`config.mk`:
```
export PLATFORM = asap7
export DESIGN_NAME = instr_fetch_unit
export DESIGN_NICKNAME = d
export VERILOG_FILES = /design/src/rtl/fetch_pkg.sv /design/src/rtl/fetch_fifo.sv /design/src/rtl/instr_fetch_unit.sv
export SDC_FILE = /design/constraint.sdc
export NUM_CORES = 1
export LEC_CHECK = 0
export BUFFER_PORTS_ARGS = -buffer_cell BUFx2_ASAP7_75t_R
export CAP_MARGIN = 5
export CORE_AREA = 1 1 13.3 22.6
export CORNER = TC
export DETAILED_ROUTE_END_ITERATION = 12
export DIE_AREA = 0 0 14.3 23.6
export GPL_ROUTABILITY_DRIVEN = 0
export HOLD_SLACK_MARGIN = 15.0
export PLACE_DENSITY_LB_ADDON = 0.3
export SYNTH_ARGS = -nofsm -noshare
export SYNTH_HDL_FRONTEND = slang
export SYNTH_HIERARCHICAL = 1
export SYNTH_MINIMUM_KEEP_SIZE = 0
export SYNTH_SLANG_ARGS = --single-unit
export TNS_END_PERCENT = 20
```
`constraint.sdc`:
```
# times in ps, capacitances in fF
create_clock -name clk -period 703 [get_ports clk]
set_clock_uncertainty 10 [all_clocks]
set_input_delay 70.3 -clock clk [delete_from_list [all_inputs] [get_ports clk]]
set_output_delay 70.3 -clock clk [all_outputs]
set_load 1 [all_outputs]
```
`src/rtl/fetch_pkg.sv`:
```
// Shared types and constants for the instruction fetch stage.
package fetch_pkg;

  typedef enum logic [1:0] {
    IDLE,
    REQ,
    DISCARD
  } fetch_state_e;

  localparam logic [31:0] DEFAULT_RESET_PC = 32'h0000_0000;
  localparam int unsigned WORD_INC         = 4;

endpackage

```
`src/rtl/fetch_fifo.sv`:
```
// Small synchronous FIFO buffering fetched {instr, pc} pairs for decode.
// Flush wins over push and pop; the head is read straight from storage registers.
module fetch_fifo #(
  parameter int WIDTH = 64,
  parameter int DEPTH = 2
) (
  input  logic                     clk,
  input  logic                     reset,
  input  logic                     push,
  input  logic                     pop,
  input  logic                     flush,
  input  logic [WIDTH-1:0]         wdata,
  output logic [WIDTH-1:0]         rdata,
  output logic                     full,
  output logic                     empty,
  output logic [$clog2(DEPTH):0]   count
);

  localparam int PTR_W = $clog2(DEPTH);
  localparam int CNT_W = PTR_W + 1;

  logic [WIDTH-1:0] mem_q [DEPTH];
  logic [WIDTH-1:0] mem_d [DEPTH];
  logic [PTR_W-1:0] wr_ptr_q, wr_ptr_d;
  logic [PTR_W-1:0] rd_ptr_q, rd_ptr_d;
  logic [CNT_W-1:0] count_q, count_d;

  always_comb begin
    mem_d    = mem_q;
    wr_ptr_d = wr_ptr_q;
    rd_ptr_d = rd_ptr_q;
    count_d  = count_q;
    if (flush) begin
      wr_ptr_d = '0;
      rd_ptr_d = '0;
      count_d  = '0;
    end else begin
      if (push) begin
        mem_d[wr_ptr_q] = wdata;
        wr_ptr_d        = wr_ptr_q + PTR_W'(1);
      end
      if (pop) begin
        rd_ptr_d = rd_ptr_q + PTR_W'(1);
      end
      count_d = count_q + CNT_W'(push) - CNT_W'(pop);
    end
  end

  always_ff @(posedge clk or posedge reset) begin
    if (reset) begin
      for (int i = 0; i < DEPTH; i++) begin
        mem_q[i] <= '0;
      end
      wr_ptr_q <= '0;
      rd_ptr_q <= '0;
      count_q  <= '0;
    end else begin
      mem_q    <= mem_d;
      wr_ptr_q <= wr_ptr_d;
      rd_ptr_q <= rd_ptr_d;
      count_q  <= count_d;
    end
  end

  assign rdata = mem_q[rd_ptr_q];
  assign full  = (count_q == CNT_W'(DEPTH));
  assign empty = (count_q == '0);
  assign count = count_q;

endmodule

```
`src/rtl/instr_fetch_unit.sv`:
```
// Fetch stage: owns the fetch PC, issues one word read at a time to instruction
// memory, and buffers returned instructions for decode. Redirects flush everything.
module instr_fetch_unit
  import fetch_pkg::*;
#(
  parameter int                ADDR_W   = 32,
  parameter int                DATA_W   = 32,
  parameter int                DEPTH    = 2,
  parameter logic [ADDR_W-1:0] RESET_PC = ADDR_W'(DEFAULT_RESET_PC)
) (
  input  logic              clk,
  input  logic              reset,
  input  logic              redirect,
  input  logic [ADDR_W-1:0] redirect_pc,
  output logic              imem_req,
  output logic [ADDR_W-1:0] imem_addr,
  input  logic              imem_ack,
  input  logic [DATA_W-1:0] imem_rdata,
  output logic              id_valid,
  input  logic              id_ready,
  output logic [DATA_W-1:0] id_instr,
  output logic [ADDR_W-1:0] id_pc,
  output logic [ADDR_W-1:0] id_pc_plus4
);

  localparam int CNT_W = $clog2(DEPTH) + 1;

  fetch_state_e      state_q, state_d;
  logic [ADDR_W-1:0] fetch_pc_q, fetch_pc_d;
  logic [ADDR_W-1:0] hold_addr_q, hold_addr_d;

  logic                     pop;
  logic                     push;
  logic                     fifo_push;
  logic                     fifo_full;
  logic                     fifo_empty;
  logic [CNT_W-1:0]         fifo_count;
  logic [CNT_W-1:0]         count_after;
  logic                     has_space;
  logic [ADDR_W+DATA_W-1:0] fifo_head;

  // A redirect cancels whatever would have been pushed or popped this cycle.
  assign pop         = id_valid & id_ready & ~redirect;
  assign push        = (state_q == REQ) & imem_ack & ~redirect;
  assign fifo_push   = push & (~fifo_full | pop);
  assign count_after = fifo_count + CNT_W'(fifo_push) - CNT_W'(pop);
  assign has_space   = (count_after < CNT_W'(DEPTH));

  fetch_fifo #(
    .WIDTH(ADDR_W + DATA_W),
    .DEPTH(DEPTH)
  ) u_fifo (
    .clk  (clk),
    .reset(reset),
    .push (fifo_push),
    .pop  (pop),
    .flush(redirect),
    .wdata({imem_rdata, fetch_pc_q}),
    .rdata(fifo_head),
    .full (fifo_full),
    .empty(fifo_empty),
    .count(fifo_count)
  );

  always_ff @(posedge clk or posedge reset) begin
    if (reset) begin
      state_q <= IDLE;
    end else begin
      state_q <= state_d;
    end
  end

  always_comb begin
    state_d = state_q;
    case (state_q)
      IDLE: begin
        if (redirect || has_space) state_d = REQ;
      end
      REQ: begin
        if (redirect) begin
          state_d = imem_ack ? REQ : DISCARD;
        end else if (imem_ack) begin
          state_d = has_space ? REQ : IDLE;
        end
      end
      DISCARD: begin
        if (imem_ack) state_d = REQ;
      end
      default: state_d = IDLE;
    endcase
  end

  // While discarding, the bus keeps the abandoned address until its ack arrives.
  always_comb begin
    imem_req  = 1'b0;
    imem_addr = fetch_pc_q;
    case (state_q)
      REQ: begin
        imem_req = 1'b1;
      end
      DISCARD: begin
        imem_req  = 1'b1;
        imem_addr = hold_addr_q;
      end
      default: begin
        imem_req = 1'b0;
      end
    endcase
  end

  always_comb begin
    fetch_pc_d  = fetch_pc_q;
    hold_addr_d = hold_addr_q;
    if (redirect) begin
      fetch_pc_d = redirect_pc & ~ADDR_W'(3);
      if ((state_q == REQ) && !imem_ack) hold_addr_d = fetch_pc_q;
    end else if (push) begin
      fetch_pc_d = fetch_pc_q + ADDR_W'(WORD_INC);
    end
  end

  always_ff @(posedge clk or posedge reset) begin
    if (reset) begin
      fetch_pc_q  <= RESET_PC;
      hold_addr_q <= RESET_PC;
    end else begin
      fetch_pc_q  <= fetch_pc_d;
      hold_addr_q <= hold_addr_d;
    end
  end

  assign id_valid    = ~fifo_empty;
  assign id_instr    = fifo_head[ADDR_W+DATA_W-1:ADDR_W];
  assign id_pc       = fifo_head[ADDR_W-1:0];
  assign id_pc_plus4 = id_pc + ADDR_W'(WORD_INC);

endmodule
```
==> results of run 1 <==
==> stage by stage <==
step                setup WS (ps)  area, um2
CTS                         77.79      194.5
detailed placement          163.4      182.7
floorplan                   217.5      171.1
finish                      83.81      194.6
global placement            166.0      182.7
global route                64.47      194.6
==> power by group <==
part / total (mW) / leakage, nW / switching [mW] / internal (mW)
logic: 0.668 / 92.0 / 0.281 / 0.386
clock network: 0.319 / 10.4 / 0.133 / 0.186
registers: 0.596 / 36.9 / 0.101 / 0.494
==> routing by layer <==
| metal | up-vias | part of all wire, % | routed length (um) |
|---|---|---|---|
| M4 | 112 | 9.5 | 308 |
| M6 | 0 | 0 | 0 |
| M2 | 6250 | 34 | 1089 |
| M3 | 803 | 54 | 1746 |
| M1 | 4313 | - | - |
| M5 | 0 | 3.1 | 101 |
| M7 | - | 0 | 0 |
==> registers in the layout (all words and copies together) (netlist names) <==
register         count
u_fifo/mem_q       128
fetch_pc_q          30
hold_addr_q         30
state_q              2
u_fifo/count         2
u_fifo/rd_ptr_q      1
u_fifo/wr_ptr_q      1
==> cells by family after synthesis <==
| group | after synthesis | synth area share, % |
|---|---|---|
| flip-flops | 194 | 45.27 |
| other | 3 | 0.08078 |
| buffers and inverters | 191 | 8.671 |
| AND/OR/NAND/NOR | 383 | 21.25 |
| AO/OA/AOI/OAI | 308 | 19.94 |
| XOR/XNOR | 48 | 4.784 |
==> cell usage in the layout, fill, tap and decap left out, types with 14 or more instances in the layout <==
cell,count
OA21x2,226
TIEHIx1,194
AND3x1,58
INVx1,112
NAND2x1,230
AND2x2,23
BUFx16f,16
AO21x1,25
OR4x1,14
AOI21x1,33
XNOR2x2,17
XOR2x2,26
OR3x1,17
BUFx2,261
DFFASRHQNx1,194
==> layout make-up <==
class / count / area [um2] / share of cell area (%)
multi-input cells: 739 / 74.68 / 38.38
flip-flops and latches: 194 / 73.54 / 37.79
repair buffers: 277 / 20.86 / 10.72
tie cells: 200 / 8.748 / 4.495
clock buffers: 22 / 6.007 / 3.087
inverters: 114 / 5.045 / 2.592
well taps: 158 / 4.607 / 2.368
clock inverters: 10 / 1.108 / 0.5694
==> how the worst min path moves through the flow <==
stage | from | end | slack, ps | cells after the start
2_1_floorplan | fetch_pc_q[21] | fetch_pc_q[21] | 56 | 1
3_3_place_gp | hold_addr_q[31] | hold_addr_q[31] | 59 | 2
3_5_place_dp | hold_addr_q[24] | hold_addr_q[24] | 60 | 2
4_1_cts | redirect_pc[5] | fetch_pc_q[5] | 15 | 3
5_1_grt | redirect_pc[10] | fetch_pc_q[10] | 15 | 3
6_report | reset | u_fifo/mem_q[66] | 14 | 2
==> repair_timing <==
| item | in CTS | in global routing |
|---|---|---|
| hold endpoints to repair | 93 | 1 |
| resized for setup | 0 | 0 |
| setup buffers | 0 | 0 |
| hold buffers | 64 | 1 |
==> worst reg2reg max path, stage by stage, from the launching register on <==
cell         delay (ps)
DFFASRHQNx1          55
BUFx3                51
INVx1                30
AND4x1               59
OA21x2               38
INVx1                16
OR3x2                81
BUFx10               65
NAND2x1              58
OA21x2               26
==> impl_metrics.json, run 1 <==
{
  "status": "complete, no violations",
  "r2r-start": "state_q[0]",
  "die_height_um": 23.60,
  "grt_max_degree": 81,
  "crit_path_end_kind": "output pin",
  "viasPerCell": 6.697,
  "fin_nets": 1612,
  "tns_ps": 0,
  "worst-path-buf-inv": 2,
  "report.final.setup_viol": 0,
  "syn_inst": 1127,
  "worst_path_largest_cell_delay_ps": 118,
  "wl_per_cell_um": 1.893,
  "synth.cell_area_um2": 162.4,
  "cp-endpoint": "id_pc_plus4[27]",
  "critPathKind": "register to output pin",
  "cp_max_fo": 17,
  "hold_class": "input pin to async pin",
  "seq_area_frac_synth_pct": 45.27,
  "dp_cells": 1617,
  "cp_data_required_time_ps": 623,
  "grt_usage_pct": 11.82,
  "synth_most_common_cell": "NAND2x1",
  "cts_buffers": 17,
  "synth_largest_area_cell": "DFFASRHQNx1",
  "portBuffers": 194,
  "cp.arrival_ps": 539,
  "grt_pass1_vias": 10560,
  "relSlewSlack_pct": 25.78,
  "p_leak_nw": 139.3,
  "critical_path_cell_count": 9,
  "use_m3_pct": 26.07,
  "synth_ff_type": "DFFASRHQNx1",
  "hold_viol": 0,
  "peakVddDrop_v": 0.003247,
  "use_m2_pct": 25.39,
  "cts_tree": "built",
  "r2r_cells": 9,
  "synth_common_cells": "NAND2x1 (230), OA21x2 (226), DFFASRHQNx1 (194)",
  "core_um2": 261.5,
  "clkSinkCount": 194,
  "grt_use_m4_pct": 2.663,
  "area_growth_pct": 19.80,
  "clk_pin_slew_ps": 14,
  "top_usage_layer": "M3",
  "ys_types": 36,
  "synth-seq-cells": 194,
  "row_count": 79,
  "htree_levels": 4,
  "total_power_mw": 1.582,
  "cp_slowest_cell": "DFFASRHQNx1",
  "diodes": 0,
  "crit_chain": "BUFx3 -> NAND2x1 -> OA21x2 -> AND3x1 -> AND5x1 -> AND5x1 -> AND3x1 -> XOR2x2 -> BUFx2",
  "cts_buffer_depth": 2,
  "die_w_um": 14.30,
  "clock_latency_ps": 80,
  "post-synth-top-area-fraction_pct": 45.27,
  "critPathLaunchType": "register",
  "route.detailed.drc": 0,
  "yosysWarnings": 33,
  "rsz0062_at_grt": "no",
  "finalCritPeriodShare_pct": 88.08,
  "routed_wl_mm": 3.244,
  "ant_nets": 0,
  "slew_violations": 0,
  "pwr_density_cell_nw_per_um2": 8128,
  "io_pins": 199,
  "clockRootBuffer": "BUFx8",
  "fmax_ghz": 1.615,
  "start_util_pct": 62.13,
  "vias": 11480,
  "crit_start": "u_fifo/rd_ptr_q",
  "stdcell_count": 1714,
  "tightestPinTransition_ps": 237.5,
  "grt_pass1_wl_mm": 5.229,
  "n_fill_cell": 1338,
  "r2r_end": "u_fifo/mem_q[65]",
  "fin_util_pct": 74.43,
  "post-dp-hpwl_mm": 2.333,
  "syn_avg_cell_area_um2": 0.1441,
  "reg2reg_slack_ps": 194,
  "drt_pre_antenna_iters": 4,
  "overflow": 0,
  "hold_slack_ps": 14.30,
  "critical-path-top-delay-family": "simple AND/OR/NAND/NOR gates",
  "fin_crit_ps": 619.2,
  "drive_above_1_share_pct": 39.59,
  "synthTopCellsByArea": "DFFASRHQNx1 (45%), OA21x2 (14%), NAND2x1 (12%)",
  "synthArstFlopShare_pct": 100.0,
  "drt_iter0_markers": 224,
  "die_area_um2": 337.5,
  "maxCapViolations": 0
}
Note: power is estimated with default switching activity, not from simulation.
==> run 2, diff against run 1 <==
--- a/config.mk
+++ b/config.mk
@@ -9,11 +9,14 @@
 export CAP_MARGIN = 5
 export CORE_AREA = 1 1 13.3 22.6
 export CORNER = TC
+export CTS_CLUSTER_SIZE = 24
 export DETAILED_ROUTE_END_ITERATION = 12
 export DIE_AREA = 0 0 14.3 23.6
 export GPL_ROUTABILITY_DRIVEN = 0
+export GPL_TIMING_DRIVEN = 0
 export HOLD_SLACK_MARGIN = 15.0
 export PLACE_DENSITY_LB_ADDON = 0.3
+export REMOVE_ABC_BUFFERS = 1
 export SYNTH_ARGS = -nofsm -noshare
 export SYNTH_HDL_FRONTEND = slang
 export SYNTH_HIERARCHICAL = 1
==> run 2 against run 1 <==
  * Critical path type unchanged
  * Global-route usage up 0.63 points
  * Critical endpoint unchanged
  * Critical path depth unchanged
  * Fmax down 6.9%
  * Via count up 2.0%
  * Sequential share of layout area down 1.1 points
  * Worst hold slack better by 2.8 ps
  * Routed wire length up 5.3%
  * First-iteration DRC count up 9.4%
  * Largest cell class unchanged
==> impl_metrics.json, run 2 (synthesized netlist as in run 1, its figures left out) <==
{
  "grt_usage_pct": 12.45,
  "cp_slowest_cell": "DFFASRHQNx1",
  "post-dp-hpwl_mm": 2.446,
  "start_util_pct": 62.13,
  "grt_max_degree": 63,
  "ant_nets": 0,
  "portBuffers": 194,
  "drt_iter0_markers": 245,
  "hold_viol": 0,
  "critPathKind": "register to output pin",
  "diodes": 0,
  "cp_max_fo": 15,
  "row_count": 79,
  "overflow": 0,
  "top_register": "u_fifo/mem_q",
  "die_w_um": 14.30,
  "crit_path_end_kind": "output pin",
  "clockRootBuffer": "BUFx8",
  "drive_above_1_share_pct": 40.17,
  "cp_data_required_time_ps": 623,
  "cp.arrival_ps": 585,
  "grt_pass1_wl_mm": 5.506,
  "top_regs": "u_fifo/mem_q x128, fetch_pc_q x30, hold_addr_q x30",
  "fin_nets": 1627,
  "mostFrequentLayoutCells": "BUFx2 (266), NAND2x1 (230), OA21x2 (226)",
  "cts_buffer_depth": 2,
  "drt_pre_antenna_iters": 4,
  "die_height_um": 23.60,
  "cts_tree": "built",
  "report.final.setup_viol": 0,
  "grt_pass1_vias": 11010,
  "hold_class": "input pin to register",
  "m3_length_mm": 1.849,
  "cts_buffers": 17,
  "route.detailed.drc": 0,
  "slew_violations": 0,
  "viasPerCell": 6.771,
  "final_common_cell": "BUFx2",
  "clk_pin_slew_ps": 14,
  "crit_top_cell": "AND5x1",
  "wl_m2_mm": 1.113,
  "core_um2": 261.5,
  "pre_cts_ws_ps": -10.81,
  "tightestPinTransition_ps": 303.7,
  "clkSinkCount": 194,
  "die_area_um2": 337.5,
  "rsz0062_at_grt": "no",
  "worst_path_largest_cell_delay_ps": 107,
  "wl_per_cell_um": 1.976,
  "critPathLaunchType": "register",
  "vias": 11710,
  "status": "complete, no violations",
  "maxCapViolations": 0,
  "final.setup.worst_slack_ps": 38.13,
  "area_growth_pct": 23.29,
  "largest_reg_flops": 128,
  "finalCritPeriodShare_pct": 94.58,
  "pwr_density_cell_nw_per_um2": 8071,
  "reg2reg_slack_ps": 77,
  "htree_levels": 4,
  "peakVddDrop_v": 0.003350,
  "relSlewSlack_pct": 5.098,
  "routed_wl_mm": 3.416,
  "total_power_mw": 1.616,
  "clock_latency_ps": 87,
  "fmax_ghz": 1.504,
  "fin_crit_ps": 664.9,
  "p_leak_nw": 154.3,
  "crit_chain": "BUFx10 -> NAND2x1 -> OA21x2 -> AND5x1 -> AND5x1 -> AND5x1 -> AND3x1 -> XOR2x2 -> BUFx2",
  "io_pins": 199,
  "cts_setup_buffers": 0,
  "route.m4.wl_um": 322
}
[run 2: cell count changes in the layout (fill, tap and decap cells not counted), moves of 4 or more]
cell,previous run,this run
BUFx10,2,13
BUFx16f,16,24
BUFx2,261,266
BUFx3,12,0
INVx3,4,0
[run 2: repair_timing]
item | in CTS | in global routing
hold buffers | 59 | 10
setup endpoints to repair | 0 | 0
gates resized for setup | 0 | 0
hold endpoints to repair | 114 | 14
[run 2: cell type report]
type | count | area, um2
multi-input combinational | 739 | 74.68
sequential | 194 | 73.54
fill | 1242 | 61.19
timing repair buffer | 292 | 26.20
tie | 200 | 8.748
clock buffer | 28 | 7.071
inverter | 114 | 5.045
tap | 158 | 4.607
clock inverter | 4 | 0.3791
[run 2: power by group]
part	total [mW]	internal, mW	switching (mW)
combinational	0.676	0.398	0.278
sequential	0.600	0.494	0.106
clock	0.340	0.212	0.128
[run 2: through the flow]
stage	hold WS, ps	utilization [%]	TNS [ps]	cells	area, um2
floorplan	54.91	-	-2898	1247	162.0
global placement	59.04	69.11	-26757	1599	180.7
detailed placement	60.19	71.82	-204.0	1628	187.8
CTS	15.28	76.32	0	1719	199.5
global route	15.17	76.60	0	1729	200.3
finish	17.09	76.60	0	1729	200.3
[run 2: worst paths after layout]
| check | startpoint | to | cells past startpoint |
|---|---|---|---|
| min reg2reg | u_fifo/mem_q[45] | u_fifo/mem_q[45] | 2 |
| max in group asynchronous | reset | u_fifo/mem_q[108] | 7 |
| max reg2reg | state_q[0] | u_fifo/mem_q[69] | 11 |
| min in group asynchronous | reset | u_fifo/count[0] | 5 |
| min | imem_rdata[2] | u_fifo/mem_q[98] | 3 |
| max | u_fifo/rd_ptr_q | id_pc_plus4[27] | 9 |
[run 2: metal layers]
layer / GRT usage [%] / up-vias
M7: 0 / -
M6: 0 / 0
M5: 3.750 / 4
M4: 3.195 / 119
M3: 27.79 / 845
M2: 25.92 / 6395
M1: - / 4344
[run 2: critical path, delay by kind of cell (launching register included)]
family	cells	cell delay (ps)
simple gates	5	243
buf+inv	2	71
compound gates	1	35
xor+xnor	1	28
flops	1	107
==> run 3, diff against run 2 <==
--- a/config.mk
+++ b/config.mk
@@ -7,15 +7,16 @@
 export LEC_CHECK = 0
 export BUFFER_PORTS_ARGS = -buffer_cell BUFx2_ASAP7_75t_R
 export CAP_MARGIN = 5
-export CORE_AREA = 1 1 13.3 22.6
+export CORE_AREA = 1 1 13.2 22.4
 export CORNER = TC
+export CTS_BUF_LIST = BUFx8_ASAP7_75t_R
 export CTS_CLUSTER_SIZE = 24
 export DETAILED_ROUTE_END_ITERATION = 12
-export DIE_AREA = 0 0 14.3 23.6
+export DIE_AREA = 0 0 14.2 23.4
 export GPL_ROUTABILITY_DRIVEN = 0
 export GPL_TIMING_DRIVEN = 0
 export HOLD_SLACK_MARGIN = 15.0
-export PLACE_DENSITY_LB_ADDON = 0.3
+export PLACE_DENSITY_LB_ADDON = 0.1
 export REMOVE_ABC_BUFFERS = 1
 export SYNTH_ARGS = -nofsm -noshare
 export SYNTH_HDL_FRONTEND = slang
==> run 3 against run 2 <==
  * Setup slack better by 22 ps
  * First-iteration DRC count decreased by 4.5%
  * Largest cell class unchanged
  * Critical endpoint is now u_fifo/mem_q[102]
  * Power down 7.9%
  * Clock power is 36% lower
  * Worst hold slack improved by 2.2 ps
==> impl_metrics.json, run 3 (synthesized netlist as in run 1, its figures left out) <==
{
  "cts_tree": "built",
  "die_w_um": 14.20,
  "clkSinkCount": 194,
  "fin_util_pct": 76.38,
  "postLayoutCellArea_um2": 195.4,
  "post-dp-hpwl_mm": 2.417,
  "crit_start": "redirect",
  "rsz0062_at_grt": "no",
  "fin_crit_ps": 642.8,
  "io_pins": 199,
  "die_area_um2": 332.3,
  "peakVddDrop_v": 0.002582,
  "clock_latency_ps": 66,
  "cp.arrival_ps": 679,
  "status": "complete, no violations",
  "tightestPinTransition_ps": 296.7,
  "relSlewSlack_pct": 7.272,
  "core_um2": 255.9,
  "multi_input_area_um2": 74.68,
  "swShare_pct": 33.17,
  "final_common_cell": "BUFx2",
  "worst-path-buf-inv": 6,
  "critical-path-top-delay-family": "buffers and inverters",
  "row_count": 78,
  "cts_buffers": 17,
  "crit_chain": "BUFx2 -> INVx1 -> AND3x1 -> OA21x2 -> INVx1 -> OR3x2 -> BUFx16f -> BUFx16f -> BUFx16f -> NAND2x1 -> OA21x2",
  "die_height_um": 23.40,
  "clkPwrFrac_pct": 14.7,
  "p_switching_uw": 493.6,
  "slew_violations": 0,
  "portBuffers": 194,
  "report.final.setup_viol": 0,
  "reg2reg_slack_ps": 111,
  "drive_above_1_share_pct": 38.96,
  "final.setup.worst_slack_ps": 60.18,
  "hold_class": "input pin to register",
  "top_regs": "u_fifo/mem_q x128, fetch_pc_q x30, hold_addr_q x30",
  "hold_slack_ps": 19.32,
  "finalCritPeriodShare_pct": 91.44,
  "fmax_ghz": 1.556,
  "intPower_uw": 994.2,
  "wl_per_cell_um": 1.952,
  "crit_path_end_kind": "register",
  "vias": 11560,
  "area_growth_pct": 20.32,
  "diodes": 0,
  "worst_path_largest_cell_delay_ps": 160,
  "cp_max_fo": 40,
  "largest_reg_flops": 128,
  "min_from": "imem_rdata[24]",
  "crit_top_cell": "BUFx16f",
  "route.detailed.drc": 0,
  "start_util_pct": 63.48,
  "cp_data_required_time_ps": 739,
  "seqPwrFrac_pct": 40.1,
  "hold_viol": 0,
  "clockRootBuffer": "BUFx8",
  "cts_setup_buffers": 0,
  "pre_cts_ws_ps": 17.29,
  "top_register": "u_fifo/mem_q",
  "pwr-share-comb_pct": 45.2,
  "p_leak_nw": 147.4,
  "htree_levels": 4,
  "cp_slowest_cell": "INVx1",
  "critPathLaunchType": "input pin",
  "n_fill_cell": 1323,
  "total_power_mw": 1.488,
  "critPathKind": "input pin to register",
  "ant_nets": 0,
  "r2r-start": "state_q[0]",
  "drt_pre_antenna_iters": 4,
  "overflow": 0,
  "pwr_density_cell_nw_per_um2": 7613,
  "postPlaceCellArea_um2": 187.9,
  "grt_usage_pct": 12.26,
  "ff_latch_area_um2": 73.54,
  "viasPerCell": 6.793,
  "drt_iter0_markers": 234,
  "grt_pass1_vias": 10410,
  "grt_pass1_wl_mm": 5.263,
  "mostFrequentLayoutCells": "BUFx2 (237), NAND2x1 (230), OA21x2 (226)",
  "cts_resized": 0,
  "grt_max_degree": 49,
  "fin_nets": 1601,
  "cts_buffer_depth": 2,
  "maxCapViolations": 0,
  "clk_pin_slew_ps": 19,
  "routed_wl_mm": 3.321
}
-- run 3: area by class of cell --
class / instances / share of cell area [%]
clock buffer: 21 / 1.880
clock inverter: 11 / 0.3879
inverter: 114 / 2.581
multi-input combinational: 739 / 38.21
sequential: 194 / 37.63
tap: 156 / 2.327
tie: 200 / 4.476
timing repair buffer: 266 / 12.51
-- run 3: per-stage QoR --
stage                     setup TNS [ps]  std cells
after global placement            -25495       1597
after detailed placement               0       1626
final                                  0       1701
after CTS                              0       1677
after floorplan                    -2898       1247
after global routing                   0       1701
-- run 3: per-layer routing --
metal  GRT usage (%)  part of all wire (%)  vias up  wire [um]
M6                 0                     0        0          0
M5             3.019                   2.9        0         95
M3             26.44                    54      775       1785
M1                 -                     -     4290          -
M7                 0                     0        -          0
M4             3.681                    11      109        350
M2             26.86                    33     6381       1090
-- run 3: path summary, 6_finish.rpt --
kind                                endpoint  cells after the start
min in group asynchronous    u_fifo/count[1]                      3
max in group asynchronous    u_fifo/mem_q[0]                      4
max reg2reg                u_fifo/mem_q[102]                     10
max                        u_fifo/mem_q[102]                     11
min reg2reg                 u_fifo/mem_q[60]                      2
min                        u_fifo/mem_q[120]                      2
-- run 3: power groups by stage --
| stage | clock (mW) | sequential [mW] | combinational, mW |
|---|---|---|---|
| after floorplan | 0 | 0.600 | 0.488 |
| after global placement | 0 | 0.611 | 0.646 |
| after detailed placement | 0 | 0.604 | 0.667 |
| after CTS | 0.220 | 0.597 | 0.672 |
| after global routing | 0.229 | 0.604 | 0.705 |
| final | 0.218 | 0.597 | 0.672 |
-- run 3: repair_timing --
item	CTS	global route
endpoints found under the setup margin	0	0
hold buffers	19	24
hold endpoints to repair	26	44
